`config.mk`:
```
export PLATFORM = ihp-sg13g2
export DESIGN_NAME = divmmc_bus_sync
export DESIGN_NICKNAME = d
export VERILOG_FILES = /design/src/rtl/divmmc_pkg.sv /design/src/rtl/divmmc_sync_ff.sv /design/src/rtl/divmmc_bus_sync.sv
export SDC_FILE = /design/constraint.sdc
export NUM_CORES = 1
export LEC_CHECK = 0
export BUFFER_PORTS_ARGS = -buffer_cell sg13g2_buf_2
export CAP_MARGIN = 20
export CORE_MARGIN = 20
export CORE_UTILIZATION = 27
export DETAILED_ROUTE_END_ITERATION = 10
export GPL_TIMING_DRIVEN = 0
export PLACE_DENSITY = 0.59
export RECOVER_POWER = 50
export SYNTH_ARGS = -nofsm -noshare
export SYNTH_HDL_FRONTEND = slang
export SYNTH_SLANG_ARGS = --single-unit
```
`constraint.sdc`:
```
create_clock -name clk -period 1 [get_ports clk]
set_input_delay 0.2 -clock clk [delete_from_list [all_inputs] [get_ports clk]]
set_output_delay 0.2 -clock clk [all_outputs]
set_load 0.03 [all_outputs]
```
`src/rtl/divmmc_pkg.sv`:
```
// rtl/divmmc_pkg.sv - DivMMC port constants and bus front-end state encoding
package divmmc_pkg;

  localparam logic [7:0] DIVMMC_PORT_CTRL = 8'hE3;
  localparam logic [7:0] DIVMMC_PORT_CS   = 8'hE7;
  localparam logic [7:0] DIVMMC_PORT_SPI  = 8'hEB;

  typedef enum logic [2:0] {
    IDLE,
    QUAL,
    STALL,
    FIRE,
    HOLD
  } divmmc_state_e;

endpackage

```
`src/rtl/divmmc_sync_ff.sv`:
```
// rtl/divmmc_sync_ff.sv - N-stage synchroniser for an async active-low strobe, resets to idle (1)
module divmmc_sync_ff #(
  parameter int STAGES = 2
) (
  input  logic clk,
  input  logic rst,
  input  logic d_i,
  output logic q_o
);

  logic [STAGES-1:0] sync_q;

  always_ff @(posedge clk) begin
    if (rst) begin
      sync_q <= '1;
    end else begin
      sync_q <= {sync_q[STAGES-2:0], d_i};
    end
  end

  assign q_o = sync_q[STAGES-1];

endmodule

```
`src/rtl/divmmc_bus_sync.sv`:
```
// rtl/divmmc_bus_sync.sv - Z80 I/O bus front end: strobe sync, DivMMC port qualification, WAIT stretch
module divmmc_bus_sync
  import divmmc_pkg::*;
#(
  parameter int         SYNC_STAGES = 2,
  parameter logic [7:0] PORT_CTRL   = DIVMMC_PORT_CTRL,
  parameter logic [7:0] PORT_CS     = DIVMMC_PORT_CS,
  parameter logic [7:0] PORT_SPI    = DIVMMC_PORT_SPI,
  parameter int         WAIT_MAX    = 32
) (
  input  logic       clk,
  input  logic       rst,
  input  logic       iorq_n,
  input  logic       rd_n,
  input  logic       wr_n,
  input  logic [7:0] a,
  input  logic [7:0] din,
  input  logic       spi_busy,
  output logic       cpu_wait_n,
  output logic       ctrl_we,
  output logic       cs_we,
  output logic       spi_tx_go,
  output logic       spi_rx_go,
  output logic [7:0] wdata,
  output logic       wait_tmo
);

  localparam int CNT_W = $clog2(WAIT_MAX);
  localparam logic [CNT_W-1:0] CNT_LAST = CNT_W'(WAIT_MAX - 1);

  logic iorq_s, rd_s, wr_s;

  divmmc_sync_ff #(.STAGES(SYNC_STAGES)) u_sync_iorq (
    .clk(clk), .rst(rst), .d_i(iorq_n), .q_o(iorq_s)
  );
  divmmc_sync_ff #(.STAGES(SYNC_STAGES)) u_sync_rd (
    .clk(clk), .rst(rst), .d_i(rd_n), .q_o(rd_s)
  );
  divmmc_sync_ff #(.STAGES(SYNC_STAGES)) u_sync_wr (
    .clk(clk), .rst(rst), .d_i(wr_n), .q_o(wr_s)
  );

  divmmc_state_e    state_q, state_d;
  logic [7:0]       addr_q, addr_d;
  logic [7:0]       wdata_q, wdata_d;
  logic             is_wr_q, is_wr_d;
  logic [CNT_W-1:0] cnt_q, cnt_d;
  logic             wait_n_q, wait_n_d;
  logic             ctrl_we_q, ctrl_we_d;
  logic             cs_we_q, cs_we_d;
  logic             tx_go_q, tx_go_d;
  logic             rx_go_q, rx_go_d;
  logic             tmo_q, tmo_d;
  logic             port_hit;

  assign port_hit = (a == PORT_CTRL) || (a == PORT_CS) || (a == PORT_SPI);

  always_comb begin
    state_d   = state_q;
    addr_d    = addr_q;
    wdata_d   = wdata_q;
    is_wr_d   = is_wr_q;
    cnt_d     = cnt_q;
    wait_n_d  = wait_n_q;
    ctrl_we_d = 1'b0;
    cs_we_d   = 1'b0;
    tx_go_d   = 1'b0;
    rx_go_d   = 1'b0;
    tmo_d     = tmo_q;

    case (state_q)
      IDLE: begin
        if (!iorq_s) begin
          if (!rd_s && !wr_s) begin
            state_d = HOLD;
          end else if (!rd_s || !wr_s) begin
            state_d = QUAL;
          end
        end
      end

      QUAL: begin
        if (iorq_s || (rd_s && wr_s)) begin
          state_d = IDLE;
        end else if (!rd_s && !wr_s) begin
          state_d = HOLD;
        end else begin
          addr_d  = a;
          wdata_d = din;
          is_wr_d = !wr_s;
          if (!port_hit) begin
            state_d = HOLD;
          end else if ((a == PORT_SPI) && spi_busy) begin
            state_d  = STALL;
            wait_n_d = 1'b0;
            cnt_d    = '0;
          end else begin
            state_d = FIRE;
          end
        end
      end

      // Abort beats busy release, which beats timeout.
      STALL: begin
        if (iorq_s) begin
          state_d  = IDLE;
          wait_n_d = 1'b1;
        end else if (!spi_busy) begin
          state_d  = FIRE;
          wait_n_d = 1'b1;
        end else if (cnt_q == CNT_LAST) begin
          state_d  = FIRE;
          wait_n_d = 1'b1;
          tmo_d    = 1'b1;
        end else begin
          cnt_d = cnt_q + CNT_W'(1);
        end
      end

      FIRE: begin
        if (addr_q == PORT_CTRL) begin
          ctrl_we_d = is_wr_q;
        end else if (addr_q == PORT_CS) begin
          cs_we_d = is_wr_q;
        end else if (addr_q == PORT_SPI) begin
          tx_go_d = is_wr_q;
          rx_go_d = !is_wr_q;
        end
        state_d = HOLD;
      end

      HOLD: begin
        if (iorq_s && rd_s && wr_s) begin
          state_d = IDLE;
        end
      end

      default: begin
        state_d = IDLE;
      end
    endcase
  end

  always_ff @(posedge clk) begin
    if (rst) begin
      state_q   <= IDLE;
      addr_q    <= 8'h00;
      wdata_q   <= 8'h00;
      is_wr_q   <= 1'b0;
      cnt_q     <= '0;
      wait_n_q  <= 1'b1;
      ctrl_we_q <= 1'b0;
      cs_we_q   <= 1'b0;
      tx_go_q   <= 1'b0;
      rx_go_q   <= 1'b0;
      tmo_q     <= 1'b0;
    end else begin
      state_q   <= state_d;
      addr_q    <= addr_d;
      wdata_q   <= wdata_d;
      is_wr_q   <= is_wr_d;
      cnt_q     <= cnt_d;
      wait_n_q  <= wait_n_d;
      ctrl_we_q <= ctrl_we_d;
      cs_we_q   <= cs_we_d;
      tx_go_q   <= tx_go_d;
      rx_go_q   <= rx_go_d;
      tmo_q     <= tmo_d;
    end
  end

  assign cpu_wait_n = wait_n_q;
  assign ctrl_we    = ctrl_we_q;
  assign cs_we      = cs_we_q;
  assign spi_tx_go  = tx_go_q;
  assign spi_rx_go  = rx_go_q;
  assign wdata      = wdata_q;
  assign wait_tmo   = tmo_q;

endmodule

```
---- After elaboration in Yosys (flattened, before gate mapping) ----
Cells that the tools add are included.
storage, ports and cells
  register bits ........................... 37
  output and inout port bits .............. 14
  bits of input ports ..................... 22
  word-level logic and storage cells ...... 94
operators by class
  $add $sub $neg .......................... 1
  muxes and demuxes ....................... 28
  equal/unequal tests ..................... 22
  bitwise logic cells ..................... 7
  reductions and logical operators ........ 22
operators with widths
  operator               count
  $eq A8 B8 Y1 const B   6
  $mux W5                7
  $mux W3                10
  $ne A2 B2 Y1 const B   9
  $pmux W3 S5            1
  $pmux W5 S2            1
  $mux W1                8
  $reduce_and A4 Y1      2
  $reduce_and A8 Y1      1
  $not A1 Y1             7
  $eq A3 B2 Y1 const B   2
  $reduce_and A6 Y1      1
  $add A5 B1 Y5 const B  1
  $eq A5 B5 Y1 const B   1
  $logic_and A1 B1 Y1    5
  $reduce_or A5 Y1       1
  $logic_or A1 B1 Y1     4
  $ne A4 B3 Y1 const B   1
  $reduce_or A4 Y1       1
  $eq A3 B1 Y1 const B   1
  $eq A3 B3 Y1 const B   1
  $logic_not A1 Y1       3
  $logic_not A3 Y1       1
  $ne A3 B3 Y1 const B   1
  other kinds (4)        4

---- Depth between registers and ports, before layout ----
Gate-level depths: netlist of run 1.
  word-level depth ........................ 7
  mapped depth ............................ 7
  gate-level depth less buffers ........... 5

---- Modules after synthesis ----
Synthesis of run 1 repeated with hierarchy kept, for this count alone.
second synthesis, totals
  cells, all modules ...................... 195
  area, all modules ....................... 3218.7 um^2
modules (own cells, without submodules)
  module           seq. area each (um^2)  instances  area an instance (um^2)  cells each
  divmmc_bus_sync  1518.7                 1          2848.6                   180
  divmmc_sync_ff   98.0                   3          123.4                    5

---- Worst setup path after synthesis of run 1 ----
Ideal clock, no wire load.
  path kind ............................... register to register
  start ................................... reg state_q[1]
  end ..................................... reg cnt_q[2]
  arrival ................................. 0.884 ns
  setup time .............................. 0.126 ns
  cell stages (with the launch flop) ...... 7
  buffers on the path ..................... 1
  path slack .............................. -0.010 ns
  clock period less this slack ............ 1.010 ns
  data required time ...................... 0.874 ns
  cell sequence ........................... dfrbpq_1 -> nor2b_2 -> and3_1 -> buf_2 -> and2_1 -> nand4_1 -> a21oi_1
between the ends
  cells in the longest elaborated chain, start to end .. 3
  elaborated cells on any way between the ends .. 12
  classes of those cells .................. eq/ne (9); mux (1); reduce/logical (2)
ends and longest elaborated chain
  element                                                              line                    RTL
  from (decl)                                                          divmmc_bus_sync.sv:43   divmmc_state_e state_q, state_d;
  from (signal assigned)                                               divmmc_bus_sync.sv:158  state_q <= state_d;
  $eq A3 B2 Y1 / $eq A3 B1 Y1 (equally long branches)                  divmmc_bus_sync.sv:71   case (state_q)
  $ne A2 B2 Y1 (no line) / $reduce_bool A2 Y1 (equally long branches)  n/a
  $reduce_and A8 Y1 (no line)                                          n/a
  to (signal assigned)                                                 divmmc_bus_sync.sv:162  cnt_q <= cnt_d;
  to (decl)                                                            divmmc_bus_sync.sv:47   logic [CNT_W-1:0] cnt_q, cnt_d;
Parallel ways exist; a longest one is shown, timed or not.
A chain may end at the register's enable or synchronous reset.

---- Final worst setup path of run 1 ----
  start ................................... reg state_q[2]
  end ..................................... reg addr_q[3]
between the ends
  cells in the longest elaborated chain, start to end .. 2
ends and longest elaborated chain
  element                      line                    RTL
  $eq A3 B1 Y1                 divmmc_bus_sync.sv:71
  $reduce_and A3 Y1 (no line)  n/a
  to (signal assigned)         divmmc_bus_sync.sv:159  addr_q <= addr_d;
  to (decl)                    divmmc_bus_sync.sv:44   logic [7:0] addr_q, addr_d;
No other way between the ends.

==> results of run 1 <==
==> flip-flops by register name, summed over array words and instances, names as in the netlist <==
name / count
u_sync_iorq.sync_q: 2
cpu_wait_n: 1
spi_rx_go: 1
ctrl_we: 1
wait_tmo: 1
cs_we: 1
spi_tx_go: 1
wdata: 8
addr_q: 8
state_q: 3
is_wr_q: 1
u_sync_wr.sync_q: 2
u_sync_rd.sync_q: 2
cnt_q: 5
==> area by class of cell <==
type	instances	area share
plain buffers	7	0.0226
clock buffers	13	0.0362
clock inverters	3	0.00370
inverters	2	0.00247
multi-input cells	137	0.314
flip-flops and latches	37	0.413
tie cells	37	0.0608
repair buffers	70	0.147
==> logic make-up (layout without fill, tap and decap cells) <==
group / Yosys count / in the layout / synth area share
muxes: 1 / 1 / 0.00567
other: 1 / 37 / 0.00227
xor gates and xnor gates: 1 / 1 / 0.00454
and+or+nand+nor: 99 / 99 / 0.282
DFF: 37 / 37 / 0.566
buffers and inverters: 11 / 95 / 0.0346
AOI/OAI and AO/OA: 36 / 36 / 0.104
==> power by group through the flow <==
stage / logic (mW) / clock network [mW] / registers [mW]
2_1_floorplan: 0.142 / 0 / 2.08
3_3_place_gp: 0.199 / 0 / 2.10
3_5_place_dp: 0.204 / 0 / 2.10
4_1_cts: 0.263 / 0.772 / 2.06
5_1_grt: 0.345 / 0.835 / 2.06
6_report: 0.313 / 0.745 / 2.06
==> worst max-delay path by stage <==
| stage | end | slack, ps | start |
|---|---|---|---|
| floorplan | cnt_q[0]$_SDFFE_PP0P_ | 4 | cnt_q[0]$_SDFFE_PP0P_ |
| finish | addr_q[3]$_SDFFE_PP0P_ | -60 | state_q[2]$_SDFFE_PP0P_ |
| global route | cnt_q[3]$_SDFFE_PP0P_ | -120 | state_q[2]$_SDFFE_PP0P_ |
| detailed placement | addr_q[7]$_SDFFE_PP0P_ | -330 | state_q[2]$_SDFFE_PP0P_ |
| global placement | state_q[0]$_SDFFE_PP0P_ | -170 | a[5] |
| CTS | cnt_q[3]$_SDFFE_PP0P_ | -50 | u_sync_rd.sync_q[1]$_SDFF_PP1_ |
==> metrics by stage <==
stage / setup TNS, ps / hold WS (ps)
6_report: -578 / 134
3_5_place_dp: -4020 / 270
5_1_grt: -2050 / 107
2_1_floorplan: 0 / 251
4_1_cts: -283 / 124
3_3_place_gp: -2520 / 268
==> routing by layer <==
layer | track usage | part of all wire | vias to the layer above
Metal1 | - | - | 869
Metal2 | 0.108 | 0.57 | 635
Metal3 | 0.0654 | 0.42 | 11
Metal4 | 0 | 0.0066 | 0
Metal5 | 0 | 0 | -
==> worst register-to-register path, stage by stage, from the launching register on <==
cell,delay (ps)
dfrbpq_2,210
or2_2,160
or2_1,150
nor2_2,100
buf_8,100
buf_8,70
nand2_1,70
a21oi_2,70
==> timing repair <==
item,in CTS,in global routing
pin swaps,22,23
endpoints found under the hold margin,0,0
resized for setup,33,11
setup endpoints to repair,26,29
setup buffers,25,7
==> Yosys cell counts <==
master and n:
nor3_1 4, inv_1 2, mux2_1 1, nor2_1 9, and2_1 6, and3_1 4
nand2b_1 3, nor4_2 1, xnor2_1 1, and4_1 2, nand2_1 36, buf_1 4
buf_2 2, nor2b_2 1, or2_1 10, dfrbpq_1 37, or3_1 2, a21o_1 1
o21ai_1 5, and3_2 1, nor4_1 5, nor2_2 1, nand4_1 3, buf_4 2
nor2b_1 6, tiehi 1, nand3b_1 3, nor3_2 1, buf_8 1, a21oi_1 28
a22oi_1 2, nand3_1 1
==> metrics.md, run 1 <==
| Metric | Value |
|---|---|
| Status | `finished with violations` |
| Failing checks | `setup timing` |
| Most frequent CP cell | `buf_8` |
| Startpoint Class | `register` |
| Later-pin clock latency in the skew report | `230 ps` |
| Worst Hold End | `wdata[2]$_SDFFE_PP0P_` |
| Nets@finish | `323` |
| Share of cells above drive strength 1 | `0.278` |
| Layout Cells excl Fill | `306` |
| Fmax | `0.940 GHz` |
| First-pass GRT wire length | `9990 um` |
| Synthesized instance count | `186` |
| Ant. Diodes | `0` |
| Worst path depth | `7` |
| Routed WL per cell | `20.8 um` |
| Reg-to-Reg Start | `state_q[2]$_SDFFE_PP0P_` |
| Hold Path Depth | `3` |
| CTS HTree Levels | `3` |
| Final period utilization | `1.06` |
| Crit-path max cell delay | `210 ps` |
| Crit path buffers/inverters | `2` |
| Initial antenna violation count | `0` |
| Final setup fails | `23` |
| Final worst clock skew | `6.64 ps` |
| Hold crit path type | `in2reg` |
| Worst Hold Launch | `din[2]` |
| First-pass detailed-route iteration total | `5` |
| Worst VDD drop | `0.00849 V` |
| Final core utilization | `0.384` |
| Largest area contributor in the netlist | `dfrbpq_1` |
| TritonCTS sink count | `37` |
| Rows | `28` |
| FF-to-FF setup slack | `-60 ps` |
| Area of the die | `0.0222 mm^2` |
| Commonest cells after routing, fill and taps aside | `buf_1 (40), tiehi (37), buf_2 (34)` |
| Detail Placement HPWL | `4610 um` |
| Clk pwr share | `0.239` |
| Post-route setup slack | `-63.7 ps` |
| Slew of the pin with the lowest slew margin | `259 ps` |
| GR Overflow Total | `0` |
| Worst path cell trace | `or2_2 > or2_1 > nor2_2 > buf_8 > buf_8 > nand2_1 > a21oi_2` |
| GP Congestion | `0.468` |
| Vias in the first global route | `1,577` |
| Metal2 wire length | `3660 um` |
| Setup crit end kind | `register` |
| Yosys cell types | `32` |
| CTS clk-pin slew, worst paths | `40 ps` |
| Slew Viols, Final | `0` |
| Sw frac | `0.177` |
| Commonest non-fill, non-tap cell in the layout | `buf_1` |
| Drt total wl | `6380 um` |
| RSZ-0062 raised after global routing | `true` |
| Root Buffer | `buf_4` |
| Internal power | `2.57 mW` |
| Die Y | `149 um` |
| Sequential group share of total power | `0.661` |
| Design Area, Final | `0.00441 mm^2` |
| Io pins | `36` |
| CTS tree | `done` |
| Yosys warnings | `1` |
| Buffer levels on the longest clock path | `2` |
| Lkg Pwr | `459 nW` |
| Worst-path fanout max | `4` |
| Tap Cells | `0` |
| Hold Fails Final Rpt | `0` |
| Post-synthesis register bit count | `37` |
| PortBufs | `34` |
| Max_slew headroom | `0.897` |
| CP arrival | `1160 ps` |
| Max-fanout violation count | `0` |
| Routed vias/inst | `4.95` |
| Routed wl Metal3 | `2680 um` |
| CTS Buf Count | `9` |
| Post-layout minimum cycle time | `1060 ps` |
| Tot Pwr | `3.12 mW` |
| Setup Crit Path Kind | `reg2reg` |
| Place WS | `-327 ps` |
| # hold bufs at CTS | `0` |
| 1st-iter DRT viols | `52` |
| Mapped Avg Cell Area | `17.2 um^2` |
| P_sw | `0.550 mW` |
| DRC | `0` |
| Core area | `0.0115 mm^2` |
| Die X | `149 um` |
| Ranking of synthesized cells by area | `dfrbpq_1 (57%), nand2_1 (8.2%), a21oi_1 (7.9%), or2_1 (2.8%), nor2_1 (2.0%)` |
| Area of the multi-input gates | `0.00139 mm^2` |
| Max_cap viols | `0` |
| Reg area | `0.00183 mm^2` |
| Area share of the largest cell type after synthesis | `0.566` |
| Placed cells | `261` |
| Antenna Violating Nets Remaining | `0` |
| CP required | `1100 ps` |
| DP Area | `0.00381 mm^2` |
| Initial Util | `0.279` |
| Logic pwr share | `0.100` |
| Fillers | `741` |
| Worst reg-to-reg path cell count | `7` |
| Sequential area share after synthesis | `0.566` |
| Metal4 wire length | `42 um` |
| GRT Resource Usage Total | `0.0420` |
| PwrDens | `706 mW/mm^2` |
| R2R Path End | `addr_q[3]$_SDFFE_PP0P_` |
| Largest net degree at the start of global routing | `9` |
| CP max-delay cell | `dfrbpq_2` |
| Via count | `1,515` |
| Synth-to-layout area growth | `37.9%` |
| CP delay by family, top | `simple AND/OR/NAND/NOR gates` |
| Mapped cell area | `0.00320 mm^2` |
(Power assumes the default switching activity.)
==> run 2, diff against run 1 <==
--- a/config.mk
+++ b/config.mk
@@ -11,8 +11,9 @@
 export CORE_UTILIZATION = 27
 export DETAILED_ROUTE_END_ITERATION = 10
 export GPL_TIMING_DRIVEN = 0
+export HOLD_SLACK_MARGIN = 0.06
 export PLACE_DENSITY = 0.59
-export RECOVER_POWER = 50
+export RECOVER_POWER = 25
 export SYNTH_ARGS = -nofsm -noshare
 export SYNTH_HDL_FRONTEND = slang
 export SYNTH_SLANG_ARGS = --single-unit
==> run 2 against run 1 <==
  * The run still ends with setup timing unresolved
  * Clock skew is the same
  * Worst hold slack is the same
  * Critical path depth is the same
  * Combinational power is essentially flat
  * Non-clock buffer count is the same
  * Maximum frequency is the same
  * Via count grew 0.20%
  * Flip-flop and latch count is the same
  * Cell area grew 0.21%
  * Clock power is essentially flat
  * Global-route usage is the same
  * Register-to-register slack is essentially flat
  * Largest power group unchanged
==> metrics.md, run 2 (synthesis results as in run 1) <==
| Metric | Value |
|---|---|
| 1st-iter DRT viols | `51` |
| Failing checks | `setup timing` |
| First-pass GRT wire length | `9990 um` |
| Lkg Pwr | `459 nW` |
| Routed WL per cell | `20.9 um` |
| # hold bufs at CTS | `0` |
| Worst reg-to-reg path cell count | `7` |
| Via count | `1,518` |
| GR Overflow Total | `0` |
| FF-to-FF setup slack | `-60 ps` |
| CTS tree | `done` |
| Area of the die | `0.0222 mm^2` |
| Setup crit end kind | `register` |
| Synth-to-layout area growth | `38.2%` |
| Final period utilization | `1.06` |
| GRT Resource Usage Total | `0.0420` |
| Detail Placement HPWL | `4610 um` |
| Final worst clock skew | `6.64 ps` |
| Ant. Diodes | `0` |
| Placed cells | `261` |
| Share of cells above drive strength 1 | `0.294` |
| Vias in the first global route | `1,577` |
| TritonCTS sink count | `37` |
| Worst Hold Launch | `din[2]` |
| CTS Buf Count | `9` |
| Worst-path fanout max | `4` |
| Root Buffer | `buf_4` |
| Buffer levels on the longest clock path | `2` |
| Status | `finished with violations` |
| Setup TNS after final layout | `-578 ps` |
| Max-fanout violation count | `0` |
| Max_cap viols | `0` |
| Fmax | `0.940 GHz` |
| Later-pin clock latency in the skew report | `230 ps` |
| Die X | `149 um` |
| Hold Fails Final Rpt | `0` |
| Metal2 global-route usage | `0.108` |
| Reg-to-Reg Start | `state_q[2]$_SDFFE_PP0P_` |
| Grt peak-use layer | `Metal2` |
| Worst VDD drop | `0.00849 V` |
| CTS HTree Levels | `3` |
| Hold Path Depth | `3` |
| Commonest cells after routing, fill and taps aside | `buf_2 (39), tiehi (37), buf_1 (35)` |
| CTS clk-pin slew, worst paths | `40 ps` |
| Nets@finish | `323` |
| CP max-delay cell | `dfrbpq_2` |
| R2R Path End | `addr_q[3]$_SDFFE_PP0P_` |
| Metal4 Use GR | `0` |
| Core area | `0.0115 mm^2` |
| Drt total wl | `6390 um` |
| CP arrival | `1160 ps` |
| Post-layout minimum cycle time | `1060 ps` |
| Antenna Violating Nets Remaining | `0` |
| GP Congestion | `0.468` |
| Final core utilization | `0.385` |
| CP required | `1100 ps` |
| Final setup fails | `23` |
| Worst path cell trace | `or2_2 > or2_1 > nor2_2 > buf_8 > buf_8 > nand2_1 > a21oi_2` |
| PwrDens | `705 mW/mm^2` |
| Post-route setup slack | `-63.7 ps` |
| Hold crit path type | `in2reg` |
| Largest net degree at the start of global routing | `9` |
| Startpoint Class | `register` |
| Tap Cells | `0` |
| Max_slew headroom | `0.897` |
| Routed vias/inst | `4.96` |
| Slew of the pin with the lowest slew margin | `259 ps` |
| Layout Cells excl Fill | `306` |
| Slew Viols, Final | `0` |
| Rows | `28` |
| GRT Metal3 Usage | `0.0654` |
| Die Y | `149 um` |
| Initial Util | `0.279` |
| First-pass detailed-route iteration total | `4` |
| Worst Hold End | `wdata[2]$_SDFFE_PP0P_` |
| Io pins | `36` |
| Most frequent CP cell | `buf_8` |
| Crit-path max cell delay | `210 ps` |
| Setup Crit Path Kind | `reg2reg` |
| PortBufs | `34` |
| RSZ-0062 raised after global routing | `true` |
| DRC | `0` |
| Commonest non-fill, non-tap cell in the layout | `buf_2` |
| Initial antenna violation count | `0` |
-- run 2: changes by cell type in the layout (fill, tap and decap cells not counted) --
cell	previous run	this run
buf_1	40	35
buf_2	34	39
-- run 2: worst max path at each step --
stage | startpoint | end | slack [ps] | cells after the start
finish | state_q[2]$_SDFFE_PP0P_ | addr_q[3]$_SDFFE_PP0P_ | -60 | 7
global route | state_q[2]$_SDFFE_PP0P_ | cnt_q[3]$_SDFFE_PP0P_ | -120 | 6
CTS | u_sync_rd.sync_q[1]$_SDFF_PP1_ | cnt_q[3]$_SDFFE_PP0P_ | -50 | 7
detailed placement | state_q[2]$_SDFFE_PP0P_ | addr_q[7]$_SDFFE_PP0P_ | -330 | 8
global placement | a[5] | state_q[0]$_SDFFE_PP0P_ | -170 | 6
floorplan | cnt_q[0]$_SDFFE_PP0P_ | cnt_q[0]$_SDFFE_PP0P_ | 4 | 5
-- run 2: area by class of cell --
class	count	area, um^2
Multi-Input combinational cell	137	1390
Tie cell	37	269
Clock buffer	13	160
Timing Repair Buffer	70	657
Sequential cell	37	1830
Buffer	7	99.8
Inverter	2	10.9
Fill cell	741	7060
Clock inverter	3	16.3
-- run 2: critical path, delay by kind of cell, from the launching register on --
kind,cells,cell delay [ps]
buffers and inverters,2,170
AO/OA/AOI/OAI,1,70
flip-flops,1,210
AND/OR/NAND/NOR,4,480
-- run 2: metal layers --
| layer | vias up | wire [um] |
|---|---|---|
| Metal1 | 869 | - |
| Metal2 | 638 | 3660 |
| Metal3 | 11 | 2690 |
| Metal4 | 0 | 42 |
| Metal5 | - | 0 |
-- run 2: what timing repair did --
action	CTS	global route
resized for setup	33	11
endpoints found under the setup margin	26	29
pin swaps	22	23
setup buffers	25	7
-- run 2: power breakdown --
group	internal, mW	switching [mW]
logic	0.149	0.164
clock network	0.383	0.362
registers	2.03	0.0249
total	2.57	0.550
-- run 2: stage by stage --
step / setup WS [ps] / total power [mW] / cell area [um^2] / hold WS [ps]
2_1_floorplan: 3.86 / 2.22 / 3470 / 251
3_3_place_gp: -172 / 2.30 / 3780 / 268
3_5_place_dp: -327 / 2.30 / 3810 / 270
4_1_cts: -48.1 / 3.09 / 4330 / 124
5_1_grt: -121 / 3.24 / 4420 / 107
6_report: -63.7 / 3.12 / 4420 / 134
==> run 3, diff against run 2 <==
--- a/config.mk
+++ b/config.mk
@@ -7,12 +7,14 @@
 export LEC_CHECK = 0
 export BUFFER_PORTS_ARGS = -buffer_cell sg13g2_buf_2
 export CAP_MARGIN = 20
+export CELL_PAD_IN_SITES_DETAIL_PLACEMENT = 1
+export CELL_PAD_IN_SITES_GLOBAL_PLACEMENT = 1
 export CORE_MARGIN = 20
 export CORE_UTILIZATION = 27
 export DETAILED_ROUTE_END_ITERATION = 10
 export GPL_TIMING_DRIVEN = 0
 export HOLD_SLACK_MARGIN = 0.06
-export PLACE_DENSITY = 0.59
+export PLACE_DENSITY = 0.68
 export RECOVER_POWER = 25
 export SYNTH_ARGS = -nofsm -noshare
 export SYNTH_HDL_FRONTEND = slang
==> run 3 against run 2 <==
  * The run still ends with setup timing unresolved
  * Count of clock-buffer cells in the layout unchanged
  * Register-to-register slack barely moved
  * Combinational power up 4%
  * Critical path depth grew 1
  * Worst hold slack lost 2.1 ps
  * Maximum frequency down 0.32%
  * Global-route usage increased by 0.21 points
  * Largest cell class unchanged
  * Largest power group unchanged
==> metrics.md, run 3 (synthesis results as in run 1) <==
| Metric | Value |
|---|---|
| Logic pwr share | `0.104` |
| Rows | `28` |
| Routed wl Metal3 | `2860 um` |
| First-pass detailed-route iteration total | `4` |
| Slew of the pin with the lowest slew margin | `263 ps` |
| Hold crit path type | `in2reg` |
| Drt total wl | `7000 um` |
| Detail Placement HPWL | `4960 um` |
| PwrDens | `709 mW/mm^2` |
| PortBufs | `34` |
| RSZ-0062 raised after global routing | `true` |
| Post-layout minimum cycle time | `1070 ps` |
| Die Y | `149 um` |
| Sequential group share of total power | `0.655` |
| Metal4 wire length | `50 um` |
| Initial antenna violation count | `0` |
| P_sw | `0.571 mW` |
| Lkg Pwr | `433 nW` |
| CTS tree | `done` |
| Hold Fails Final Rpt | `0` |
| TritonCTS sink count | `37` |
| Final period utilization | `1.07` |
| Max_slew headroom | `0.895` |
| GRT Resource Usage Total | `0.0441` |
| Slew Viols, Final | `0` |
| Tot Pwr | `3.15 mW` |
| First-pass GRT wire length | `10,500 um` |
| Vias in the first global route | `1,609` |
| 1st-iter DRT viols | `58` |
| Routed vias/inst | `5.04` |
| Ant. Diodes | `0` |
| CP required | `1100 ps` |
| Root Buffer | `buf_4` |
| Commonest non-fill, non-tap cell in the layout | `buf_2` |
| Via count | `1,511` |
| Max-fanout violation count | `0` |
| CTS Buf Count | `9` |
| Post-route setup slack | `-67.0 ps` |
| Io pins | `36` |
| Final worst clock skew | `8.31 ps` |
| Setup Crit Path Kind | `reg2reg` |
| Design Area, Final | `0.00445 mm^2` |
| DP Area | `0.00381 mm^2` |
| Failing checks | `setup timing` |
| Core area | `0.0115 mm^2` |
| Antenna Violating Nets Remaining | `0` |
| Setup crit end kind | `register` |
| Worst-path fanout max | `8` |
| Commonest cells after routing, fill and taps aside | `buf_2 (42), tiehi (37), dfrbpq_1 (29)` |
| Largest net degree at the start of global routing | `9` |
| Max_cap viols | `0` |
| Startpoint Class | `register` |
| GP Congestion | `0.478` |
| Initial Util | `0.279` |
| Die X | `149 um` |
| Nets@finish | `317` |
| Final setup fails | `23` |
| Clk pwr share | `0.241` |
| # hold bufs at CTS | `0` |
| Fmax | `0.937 GHz` |
| DRC | `0` |
| Sw frac | `0.181` |
| Later-pin clock latency in the skew report | `230 ps` |
| Share of cells above drive strength 1 | `0.360` |
| Metal2 wire length | `4090 um` |
| Internal power | `2.58 mW` |
| CTS clk-pin slew, worst paths | `40 ps` |
| Area of the die | `0.0222 mm^2` |
| CP arrival | `1170 ps` |
| Routed WL per cell | `23.3 um` |
| CTS HTree Levels | `3` |
| Status | `finished with violations` |
| Worst VDD drop | `0.0141 V` |
| Synth-to-layout area growth | `38.9%` |
| Buffer levels on the longest clock path | `2` |
| GR Overflow Total | `0` |
| Tap Cells | `0` |
run 3: cell count changes in the layout (fill, tap and decap cells not counted), sizes merged:
cell / delta
buf: -6
run 3: area by class of cell:
class	count	area, um^2
multi-input combinational	137	1440
fill	831	7040
tie	37	269
buffer	7	70.8
clock buffer	13	160
inverter	2	10.9
sequential	37	1830
timing repair buffer	64	648
clock inverter	3	16.3
run 3: through the flow:
stage / TNS, ps / setup slack [ps] / utilization / std cells / hold WS, ps
2_1_floorplan: 0 / 3.86 / - / 222 / 251
3_3_place_gp: -2840 / -190 / 0.329 / 256 / 268
3_5_place_dp: -4890 / -367 / 0.332 / 261 / 271
4_1_cts: -859 / -52.4 / 0.376 / 298 / 126
5_1_grt: -2340 / -127 / 0.387 / 300 / 106
6_report: -1000 / -67.0 / 0.387 / 300 / 132
run 3: worst max-delay path: stages, from the launching register on:
cell	delay, ps
dfrbpq_2	200
nand2b_2	120
buf_2	90
or2_1	140
nor2_2	110
buf_8	110
buf_16	80
nand2_2	40
a21oi_2	50
run 3: layer usage:
layer / global-route usage / part of all wire
Metal2: 0.118 / 0.58
Metal3: 0.0654 / 0.41
Metal4: 0 / 0.0071
Metal5: 0 / 0
run 3: power groups by stage:
stage               Clock (mW)  Combinational (mW)  Sequential [mW]
floorplan                    0               0.142             2.08
global placement             0               0.201             2.10
detailed placement           0               0.206             2.10
CTS                      0.784               0.278             2.06
global route             0.838               0.358             2.07
finish                   0.760               0.327             2.06
run 3: worst paths after layout:
check / startpoint / end / slack [ps] / cells after the start
setup reg to reg: state_q[1]$_SDFFE_PP0P_ / wdata[7]$_SDFFE_PP0P_ / -70 / 8
hold / removal: wr_n / u_sync_wr.sync_q[0]$_SDFF_PP1_ / 130 / 2
hold reg to reg: u_sync_iorq.sync_q[0]$_SDFF_PP1_ / u_sync_iorq.sync_q[1]$_SDFF_PP1_ / 280 / 1
setup / recovery: state_q[1]$_SDFFE_PP0P_ / wdata[7]$_SDFFE_PP0P_ / -70 / 8
run 3: timing repair:
action | CTS | global route
setup buffers | 21 | 4
pin swaps | 25 | 21
endpoints found under the setup margin | 28 | 29
resized for setup | 33 | 31
